**config.mk**
```make
export PLATFORM = ihp-sg13g2
export DESIGN_NAME = naneye_cfg_ctrl
export DESIGN_NICKNAME = d
export VERILOG_FILES = /design/src/rtl/naneye_cfg_ctrl.sv
export SDC_FILE = /design/constraint.sdc
export NUM_CORES = 1
export LEC_CHECK = 0
export BUFFER_PORTS_ARGS = -buffer_cell sg13g2_buf_2
export CAP_MARGIN = 20
export CORE_ASPECT_RATIO = 0.6
export CORE_UTILIZATION = 55
export CTS_BUF_LIST = sg13g2_buf_16
export DETAILED_ROUTE_END_ITERATION = 16
export PLACE_DENSITY_LB_ADDON = 0.08
export SYNTH_ARGS = -nofsm -noshare
export SYNTH_HDL_FRONTEND = slang
export SYNTH_SLANG_ARGS = --single-unit
```
**constraint.sdc**
```tcl
create_clock -name CLOCK -period 1.4 [get_ports CLOCK]
set_clock_uncertainty 0.1 [all_clocks]
set_input_delay 0.07 -clock CLOCK [delete_from_list [all_inputs] [get_ports CLOCK]]
set_output_delay 0.07 -clock CLOCK [all_outputs]
set_load 0.1 [all_outputs]
```
**src/rtl/naneye_cfg_ctrl.sv**
```systemverilog
// rtl/naneye_cfg_ctrl.sv - NanEye configuration register bank, serialiser and break drivers
module naneye_cfg_ctrl #(
    parameter int CLOCK_PERIOD_PS = 20833,
    parameter int BIT_PERIOD_NS   = 400,
    parameter int C_NO_CFG_BITS   = 24,
    parameter int C_BREAK_CYCLES  = 16
) (
    input  logic        CLOCK,
    input  logic        RESET_N,
    input  logic        WE_A,
    input  logic [2:0]  ADD_A,
    input  logic [7:0]  DAT_A,
    output logic [7:0]  RDAT_A,
    input  logic        CONFIG_EN,
    input  logic        SYNC_START,
    input  logic        DEC_OUT_EN,
    input  logic [15:0] LINE_PERIOD,
    output logic        TX_END,
    output logic        TX_DAT,
    output logic        TX_CLK,
    output logic        TX_OE,
    output logic [1:0]  BREAK_N_OUTPUT,
    output logic        BUSY
);

    localparam int BIT_CYC = (BIT_PERIOD_NS * 1000) / CLOCK_PERIOD_PS;
    localparam int HALF    = BIT_CYC / 2;
    localparam int CYC_W   = (BIT_CYC > 1) ? $clog2(BIT_CYC) : 1;
    localparam int BIT_W   = 6;
    localparam int BRK_W   = $clog2(C_BREAK_CYCLES + 1);

    typedef enum logic [2:0] {
        S_IDLE,
        S_LOAD0,
        S_LOAD1,
        S_SHIFT,
        S_DONE
    } state_t;

    state_t             state_q, state_d;
    logic [31:0]        sh_q, sh_d;
    logic [CYC_W-1:0]   cyc_q, cyc_d;
    logic [BIT_W-1:0]   bit_q, bit_d;
    logic [7:0]         regs_q [8];
    logic [7:0]         rdat_q;
    logic [BRK_W-1:0]   brk_cnt_q;
    logic               brk_busy_n_q;
    logic [1:0]         word_addr;
    logic [15:0]        word_rd;

    // Host register bank with registered readback
    always_ff @(posedge CLOCK or negedge RESET_N) begin
        if (!RESET_N) begin
            for (int i = 0; i < 8; i++) begin
                regs_q[i] <= 8'h00;
            end
            rdat_q <= 8'h00;
        end else begin
            if (WE_A) begin
                regs_q[ADD_A] <= DAT_A;
            end
            rdat_q <= regs_q[ADD_A];
        end
    end

    assign RDAT_A    = rdat_q;
    assign word_addr = (state_q == S_LOAD1) ? 2'd1 : 2'd0;
    assign word_rd   = {regs_q[{word_addr, 1'b1}], regs_q[{word_addr, 1'b0}]};

    // FSM and serialiser state registers
    always_ff @(posedge CLOCK or negedge RESET_N) begin
        if (!RESET_N) begin
            state_q <= S_IDLE;
            sh_q    <= '0;
            cyc_q   <= '0;
            bit_q   <= '0;
        end else begin
            state_q <= state_d;
            sh_q    <= sh_d;
            cyc_q   <= cyc_d;
            bit_q   <= bit_d;
        end
    end

    // Next-state: load two words, then shift MSB first one bit per BIT_CYC cycles
    always_comb begin
        state_d = state_q;
        sh_d    = sh_q;
        cyc_d   = cyc_q;
        bit_d   = bit_q;
        case (state_q)
            S_IDLE: begin
                cyc_d = '0;
                bit_d = '0;
                if (CONFIG_EN) begin
                    state_d = (LINE_PERIOD != 16'd0) ? S_LOAD0 : S_DONE;
                end
            end
            S_LOAD0: begin
                sh_d[15:0] = word_rd;
                state_d    = S_LOAD1;
            end
            S_LOAD1: begin
                sh_d[31:16] = word_rd;
                state_d     = S_SHIFT;
            end
            S_SHIFT: begin
                if (cyc_q == CYC_W'(BIT_CYC - 1)) begin
                    cyc_d = '0;
                    // Rotate rather than shift so the whole word stays live; only the low bits matter
                    sh_d  = {sh_q[30:0], sh_q[31]};
                    if (bit_q == BIT_W'(C_NO_CFG_BITS - 1)) begin
                        state_d = S_DONE;
                    end else begin
                        bit_d = bit_q + 1'b1;
                    end
                end else begin
                    cyc_d = cyc_q + 1'b1;
                end
            end
            S_DONE: begin
                state_d = S_IDLE;
            end
            default: begin
                state_d = S_IDLE;
            end
        endcase
    end

    assign BUSY   = (state_q == S_LOAD0) || (state_q == S_LOAD1) || (state_q == S_SHIFT);
    assign TX_OE  = (state_q == S_SHIFT);
    assign TX_END = (state_q == S_DONE);
    assign TX_CLK = TX_OE && (cyc_q >= CYC_W'(HALF));
    assign TX_DAT = TX_OE && sh_q[C_NO_CFG_BITS-1];

    // Break drivers: sync-start pulse counter and busy-window break lagging BUSY by one cycle
    always_ff @(posedge CLOCK or negedge RESET_N) begin
        if (!RESET_N) begin
            brk_cnt_q    <= '0;
            brk_busy_n_q <= 1'b1;
        end else begin
            brk_busy_n_q <= ~BUSY;
            if (SYNC_START) begin
                brk_cnt_q <= BRK_W'(C_BREAK_CYCLES);
            end else if (DEC_OUT_EN) begin
                brk_cnt_q <= '0;
            end else if (brk_cnt_q != '0) begin
                brk_cnt_q <= brk_cnt_q - 1'b1;
            end
        end
    end

    assign BREAK_N_OUTPUT = {brk_busy_n_q, (brk_cnt_q == '0)};

endmodule

```
# --- After elaboration in Yosys (flattened, before gate mapping) ---
# Index checks and enable logic that the tools add are counted.
classes:
  n_reduce_logical: 17
  eq_ne: 10
  n_lt_le_gt_ge: 5
  add_sub_neg: 3
  multipliers: 0
  bitwise_logic: 4
  shift: 0
  muxes: 29
  div_mod_pow: 0
ops:
  columns: ["operator", "n"]
  rows:
  - ["$bmux 8 s3", 3]
  - ["$bwmux 64", 1]
  - ["$pmux 16 s2", 2]
  - ["$mux 8", 7]
  - ["$mux 32", 1]
  - ["$demux 8 s3", 1]
  - ["$mux 5", 4]
  - ["$reduce_bool 16->1", 1]
  - ["$ge 4x4->1 const B", 3]
  - ["$mux 3", 4]
  - ["$mux 6", 2]
  - ["$pmux 3 s4", 1]
  - ["$pmux 6 s2", 1]
  - ["$pmux 5 s2", 1]
  - ["$not 2->4", 2]
  - ["$add 6x1->6 const B", 1]
  - ["$eq 3x2->1 const B", 2]
  - ["$eq 6x5->1 const B", 1]
  - ["$reduce_and 3->1", 2]
  - ["$reduce_bool 2->1", 3]
  - ["$add 5x1->5 const B", 1]
  - ["$eq 5x5->1 const B", 1]
  - ["$ge 5x4->1 const B", 1]
  - ["$logic_not 5->1", 1]
  - ["other kinds (15)", 21]
totals:
  mem_count: 0
  rom_bits: 0
  ram_bits: 0
  regBits: 124
  latch_bits: 0
  output_inout_bits: 15

# --- Depth between registers and ports, before layout ---
# Gate-level depths: netlist (run 1).
logic_depth:
  word_depth: 7
  mapped_depth: 9
  ltp_nobuf: 4

# --- Worst setup path after synthesis (run 1) ---
# Ideal clock, no wire load.
synth_timing:
  kind: "register to register"
  start: "register brk_cnt_q[0]"
  end: "register brk_cnt_q[1]"
  t_arrival_ns: 1.379
  setup_ns: 0.122
  synth_period_minus_slack_ns: 1.601
  slack_ns: -0.201
  stages_incl_launch_ff: 5
  path_cell_list: "dfrbpq_1 > nor4_1 > nor2b_1 > or3_1 > a21oi_1"
synth_between:
  elab_chain_cells: 4
synth_lines:
  columns: ["item", "line", "text"]
  rows:
  - ["start, declared", "46", "logic [BRK_W-1:0] brk_cnt_q;"]
  - ["start signal, assigned", "144", "brk_cnt_q <= BRK_W'(C_BREAK_CYCLES);"]
  - ["start signal, assigned", "148", "brk_cnt_q <= brk_cnt_q - 1'b1;"]
  - ["$sub 5x1->5", "148", null]
  - ["$mux 5", "147", "end else if (brk_cnt_q != '0) begin"]
  - ["$mux 5", "145", "end else if (DEC_OUT_EN) begin"]
  - ["$mux 5", "143", "if (SYNC_START) begin"]
# Several ways; a longest one is shown, not always the timed one. The select of a mux whose other input is x is not followed.
# A chain may end at the register's enable or synchronous reset.

# --- Worst setup path after layout (run 1) ---
layout_timing:
  start: "register state_q[1]"
  end: "output TX_DAT"
layout_between:
  elab_chain_cells: 2
layout_lines:
  columns: ["item", "line", "text"]
  rows:
  - ["start, declared", "40", "state_t state_q, state_d;"]
  - ["start signal, assigned", "78", "state_q <= state_d;"]
  - ["$eq 3x2->1", "131", "assign TX_OE = (state_q == S_SHIFT);"]
  - ["$logic_and 1x1->1", "134", "assign TX_DAT = TX_OE && sh_q[C_NO_CFG_BITS-1];"]
  - ["end, declared", "19", "output logic TX_DAT,"]
# No other way between the ends.

==> reports/qor.csv, run 1 <==
stage,metric,value,unit
yosys,"area leader, netlist",dfrbpq_1,
setup_path,"Largest delay share family, worst path",buffers and inverters,
grt,vias in the first global route,4616,
placed_design,Port Buffers,47,
yosys,syn_area_per_cell,23.0,sq um
clocking,Clock Latency Late Sink,0.29,ns
die,Row Count,28,
timing,max_slew headroom,82.5,%
yosys,Main synth FF type,dfrbpq_1,
setup_path,most used cell along the critical path,buf_8,
final_layout,Layout area overhead,28.5,%
final_layout,Finished Layout Cells,620,
final_layout,antenna fix cells,0,
yosys,synth top area cells,"dfrbpq_1 55%, mux2_1 19%, mux4_1 5.5%",
die,Die Wd,218,um
placed_design,HPWL after DPL,14500,um
setup_path,Crit Path Category,flip-flop to primary output,
drt,first drt pass iteration count,4,
setup_path,CP Capture Type,primary output,
power,Pleak,471,nW
yosys,"Distinct cells, synth",33,
status,violated checks,fanout limit,
drt,Vias/cell,6.66,
clocking,H-tree Lvls,5,
final_layout,share of cells above drive strength 1,21.6,%
clocking,clock root buffer,buf_16,
setup_path,startpoint type of the worst setup path,flip-flop,
timing,Final Cycle Share,94.2,%
timing,minimum clock period,1.32,ns
grt,global-route wire length before repair,31900,um
grt,pin count of the biggest net entering global routing,17,
timing,"Setup violations, final",0,
yosys,"count leader, synth",dfrbpq_1,
setup_path,Crit-path slowest cell,dfrbpq_2,
drt,initial drt markers,237,
clocking,clk slew on worst S/H paths,0.02,ns
drt,final WL,20000,um
drt,post-route ant nets,0,
timing,worst hold slack,0.0302,ns
clocking,CTS Buf Count,49,
timing,FMAX,758,MHz
clocking,Clock Path Buffers,3,
yosys,register area share after synthesis,54.8,%
timing,Worst Tran Pin Value,0.439,ns
drt,wire length per cell after detailed routing,32.2,um
yosys,cells after synthesis,482,
drt,detailed-route DRC error count,0,
timing,max-fanout violation count,1,
grt,Overflow after GRT,0,
die,Initial Utilization,57.3,%
yosys,post-synthesis register bit count,124,
timing,Final Max Tran Viols,0,
yosys,commonest cells in the netlist,"124 x dfrbpq_1, 114 x mux2_1, 35 x a21o_1, 21 x buf_1",
power,Pwr Total,13.3,mW
timing,Setup TNS,0,ns
power,worst vdd ir,7.38,mV
setup_path,"Largest stage delay, worst path",0.21,ns
drt,Vias,4129,
grt,global-route usage over all layers,8.71,%
clocking,Sinks on Clock Net,124,
yosys,Synth Warn #,1,
min_path,type of the most critical hold path,input pin to flip-flop,
placed_design,Post-Place Cells,549,
die,Well-Tap Cells,0,
die,I/O Pins,48,
setup_path,crit path cell chain,"buf_8, nand3b_1, inv_2, buf_8, buf_8, and2_2, buf_16",
placed_design,Final GP Congestion,0.489,
flow_run,Max Cap Viol,0,
die,Die ar.,31700,sq um
clocking,TritonCTS clock tree,built,
setup_path,Critical Path Fanout Max,8,
timing,Final Hold Fails,0,
min_path,hold_sp,LINE_PERIOD[5],
die,Vert. Die Dim,145,um
final_layout,filler cell count,732,
setup_path,worst endpoint required time,1.23,ns
status,outcome,"finished, violations left",
yosys,syn nets,515,
timing,unrepaired setup endpoints after global routing,no,
die,area of the core,19400,sq um
yosys,mapped cell area,11100,sq um
power,Power Dens Cells,931,nW/um^2
yosys,Synth top area share,54.8,%
grt,initial antenna violation count,0,
final_layout,nets@finish,651,
setup_path,Worst Path Arrival,1.15,ns
setup_path,Critical Path Start,state_q[1]$_DFFE_PN0P_,
setup_path,sum of buffers and inverters on the critical path,5,
setup_path,Worst R2R Start,cyc_q[3]$_DFFE_PN0P_,
==> metrics by stage <==
stage / setup slack [ns] / area (sq um) / util, %
4_1_cts: 0.00759 / 14200 / 73.5
6_report: 0.0815 / 14300 / 73.7
2_1_floorplan: 0.0425 / 11100 / -
3_5_place_dp: 0.0225 / 11700 / 60.3
5_1_grt: 0.00631 / 14300 / 73.7
3_3_place_gp: 0.0293 / 11700 / 60.3
==> logic make-up after synthesis <==
logic type | Yosys count | synth area share (%)
and+or+nand+nor | 99 | 8.29
buffers and inverters | 58 | 5.14
AOI/OAI and AO/OA | 64 | 6.44
muxes | 136 | 25.2
DFF | 124 | 54.8
xor gates and xnor gates | 1 | 0.131
==> worst reg2reg max path, stage by stage (launching register included) <==
cell      delay (ns)
dfrbpq_1        0.22
nand3b_1        0.10
buf_4           0.10
or2_1           0.08
a21o_1          0.16
buf_2           0.18
mux2_2          0.21
==> state kept, by name (all words and copies together), names as in the netlist <==
| register | cells |
|---|---|
| regs_q | 64 |
| sh_q | 32 |
| RDAT_A | 8 |
| bit_q | 6 |
| brk_cnt_q | 5 |
| cyc_q | 5 |
| state_q | 3 |
| brk_busy_n_q | 1 |
==> layout by cell type (no fill, tap or decap) <==
cell type / instances
dfrbpq_1: 123
mux2_1: 114
buf_2: 57
buf_16: 51
buf_1: 45
a21o_1: 35
o21ai_1: 18
inv_1: 17
nor2b_1: 17
mux4_1: 16
nor2_1: 14
nand2_1: 14
dlygate4sd3_1: 14
nor4_1: 9
nand2b_1: 9
nand3_1: 8
buf_8: 8
mux2_2: 6
a21oi_1: 6
nand4_1: 6
or2_1: 4
a22oi_1: 4
nand3b_1: 3
or4_1: 3
buf_4: 3
nor2_2: 2
nor3_1: 2
or3_1: 2
inv_2: 1
and2_2: 1
or2_2: 1
a21oi_2: 1
nor2b_2: 1
xnor2_1: 1
or3_2: 1
and2_1: 1
and3_1: 1
dfrbpq_2: 1
==> report_power, final <==
group          internal (mW)  switching [mW]
logic                  0.502           0.478
clock network           5.07            1.63
registers               5.40           0.204
==> what timing repair did <==
| action | CTS | global route |
|---|---|---|
| hold buffers | 14 | 0 |
| pin swaps | 1 | 0 |
| setup buffers | 3 | 1 |
| resized for setup | 8 | 5 |
| endpoints found under the hold margin | 78 | 0 |
| setup endpoints to repair | 4 | 10 |
==> per-layer routing <==
layer	routed length, um	GRT usage, %	up-vias
Metal5	0	0	-
Metal4	325	0.195	0
Metal3	9900	15.3	55
Metal2	9760	19.8	1955
Metal1	-	-	2119
==> path summary, 6_finish.rpt <==
| check | cells after the start | slack, ns | endpoint |
|---|---|---|---|
| worst max-delay path | 7 | 0.08 | TX_DAT |
| worst min-delay path | 5 | 0.03 | state_q[2]$_DFFE_PN0P_ |
| worst max register to register | 6 | 0.12 | sh_q[3]$_DFFE_PN0P_ |
| worst min register to register | 1 | 0.21 | regs_q[18]$_DFFE_PN0P_ |
| max in group asynchronous | 5 | 0.39 | sh_q[25]$_DFFE_PN0P_ |
| min in group asynchronous | 3 | 0.34 | regs_q[60]$_DFFE_PN0P_ |
==> area by class of cell <==
type	instances	area [sq um]	share of cell area, %
Timing Repair Buffer	129	1400	9.79
Clock inverter	4	21.8	0.153
Sequential cell	124	6080	42.6
Inverter	14	78.0	0.547
Multi-Input combinational cell	300	4460	31.3
Clock buffer	49	2220	15.6
Note: power is estimated with default switching activity, not from simulation.
==> inputs of run 2 (changes only) <==
BUFFER_PORTS_ARGS = default   (was -buffer_cell sg13g2_buf_2)
CTS_CLUSTER_SIZE = 6   (was default)
DONT_BUFFER_PORTS = 1   (was default)
==> run 2 against run 1 <==
Net effect:
- sequential cell count is the same
- global-route usage fell by 0.50 points
- the flow finishes with violations (hold timing, fanout limit)
- die area is the same
- maximum frequency down 3.9%
- routed wire length shrank 4.2%
- clock power barely moved
- critical path type is now flip-flop to flip-flop
- critical path depth fell by 2
- sequential share of layout area is 1.6 points higher
- non-clock buffer count is 60 lower
- worst hold slack lost 0.24 ns
- sequential power is 4.1% higher
==> reports/qor.csv, run 2 (synthesis results as in run 1) <==
stage,metric,value,unit
timing,"Setup violations, final",0,
die,Row Count,28,
min_path,type of the most critical hold path,input pin to asynchronous set/reset pin,
drt,detailed-route DRC error count,0,
power,Net Sw Power,2.22,mW
clocking,clk slew on worst S/H paths,0.02,ns
setup_path,Crit Path Category,flip-flop to flip-flop,
setup_path,"Largest delay share family, worst path",simple AND/OR/NAND/NOR gates,
grt,global-route wire length before repair,29800,um
final_layout,fin util,71.0,%
status,outcome,"finished, violations left",
power,Clock Power Share,50.9,%
power,Pwr Total,13.1,mW
grt,global-route usage over all layers,8.21,%
power,internal cell power,10.9,mW
drt,initial drt markers,216,
clocking,H-tree Lvls,5,
timing,Final Max Tran Viols,0,
timing,FMAX,729,MHz
drt,Metal3 WL,9780,um
final_layout,"Most flops, register",regs_q,
setup_path,sum of buffers and inverters on the critical path,1,
setup_path,"Largest stage delay, worst path",0.25,ns
setup_path,startpoint type of the worst setup path,flip-flop,
final_layout,antenna fix cells,0,
placed_design,Port Buffers,0,
final_layout,max reg flops,64,
placed_design,Final GP Congestion,0.488,
die,Initial Utilization,57.3,%
clocking,# hold bufs at CTS,23,
setup_path,Crit-path slowest cell,a21o_1,
final_layout,Layout area overhead,23.9,%
timing,minimum clock period,1.37,ns
drt,Vias/cell,7.01,
placed_design,Placed Area,11000,sq um
final_layout,Multi-input gate area,4470,sq um
drt,wire length per cell after detailed routing,34.2,um
drt,final WL,19100,um
clocking,Clock Latency Late Sink,0.28,ns
drt,Vias,3926,
status,violated checks,"hold timing, fanout limit",
clocking,Clock Path Buffers,3,
setup_path,Worst Path Arrival,1.43,ns
power,worst vdd ir,17.0,mV
timing,Setup TNS,0,ns
drt,Metal2 WL,9010,um
die,I/O Pins,48,
die,area of the core,19400,sq um
die,Vert. Die Dim,145,um
flow_run,Max Cap Viol,0,
power,Reg power frac,44.4,%
timing,Final Cycle Share,98.0,%
setup_path,worst endpoint required time,1.46,ns
die,Die Wd,218,um
final_layout,most frequent cells in the layout,"122 x dfrbpq_1, 114 x mux2_1, 49 x buf_16",
final_layout,"commonest non-fill, non-tap cell in the layout",dfrbpq_1,
grt,Overflow after GRT,0,
final_layout,filler cell count,746,
drt,post-route ant nets,0,
power,Pleak,499,nW
placed_design,HPWL after DPL,12300,um
timing,max_slew headroom,80.7,%
grt,pin count of the biggest net entering global routing,125,
die,Well-Tap Cells,0,
timing,max-fanout violation count,1,
power,Power Dens Cells,955,nW/um^2
power,sw frac,16.9,%
die,Die ar.,31700,sq um
grt,initial antenna violation count,0,
timing,worst hold slack,-0.206,ns
drt,first drt pass iteration count,4,
setup_path,Critical Path Fanout Max,8,
timing,Final Hold Fails,124,
clocking,CTS Buf Count,49,
setup_path,CP Capture Type,flip-flop,
final_layout,register area,6080,sq um
clocking,Sinks on Clock Net,124,
clocking,TritonCTS clock tree,built,
final_layout,share of cells above drive strength 1,15.2,%
clocking,clock root buffer,buf_16,
timing,Worst Tran Pin Value,0.485,ns
final_layout,nets@finish,591,
drt,Metal4 WL post-DR,350,um
final_layout,Final Instance Area,13700,sq um
power,Comb pwr share,4.7,%
grt,vias in the first global route,4250,
setup_path,crit path cell chain,"nand3b_1, or2_1, a21o_1, buf_8, mux2_2",
[run 2: power by group through the flow]
stage | Combinational (mW) | Sequential (mW) | Clock (mW)
2_1_floorplan | 0.504 | 5.78 | 0
3_3_place_gp | 0.523 | 5.86 | 0
3_5_place_dp | 0.534 | 5.86 | 0
4_1_cts | 0.614 | 5.83 | 6.71
5_1_grt | 0.660 | 5.87 | 6.90
6_report | 0.610 | 5.83 | 6.68
[run 2: final timing paths]
path                                   startpoint                      to  slack [ns]  cells past startpoint
max                          cyc_q[4]$_DFFE_PN0P_     sh_q[1]$_DFFE_PN0P_        0.03                      5
max reg2reg                  cyc_q[4]$_DFFE_PN0P_     sh_q[1]$_DFFE_PN0P_        0.03                      5
max in group asynchronous                 RESET_N    cyc_q[3]$_DFFE_PN0P_        1.26                      0
min reg2reg                regs_q[24]$_DFFE_PN0P_  regs_q[24]$_DFFE_PN0P_        0.21                      1
min in group CLOCK                           WE_A  regs_q[40]$_DFFE_PN0P_        0.05                      3
min                                       RESET_N  regs_q[26]$_DFFE_PN0P_       -0.21                      0
[run 2: cell type report]
cell class	count	area share (%)
clock buffers	49	16.2
clock inverters	4	0.158
inverters	14	0.568
multi-input cells	300	32.5
flip-flops and latches	124	44.2
repair buffers	69	6.38
[run 2: metrics by stage]
stage / hold slack, ns / setup slack, ns / std cells
floorplan: 0.0633 / 0.0425 / 482
detailed placement: 0.0720 / 0.0697 / 478
finish: -0.206 / 0.0277 / 560
global placement: 0.0704 / 0.0938 / 478
CTS: -0.177 / 0.0179 / 554
global route: -0.187 / -0.0187 / 560
[run 2: per-layer routing]
metal	track usage, %	vias to the layer above	part of all wire (%)
Metal5	0	-	0
Metal4	0	0	1.8
Metal1	-	1997	-
Metal3	15.1	72	51
Metal2	17.9	1857	47
[run 2: timing repair]
action	in CTS	in global routing
pin swaps	0	3
setup endpoints to repair	1	28
endpoints found under the hold margin	203	82
setup buffers	0	4
gates resized for setup	3	6
cloned	0	0
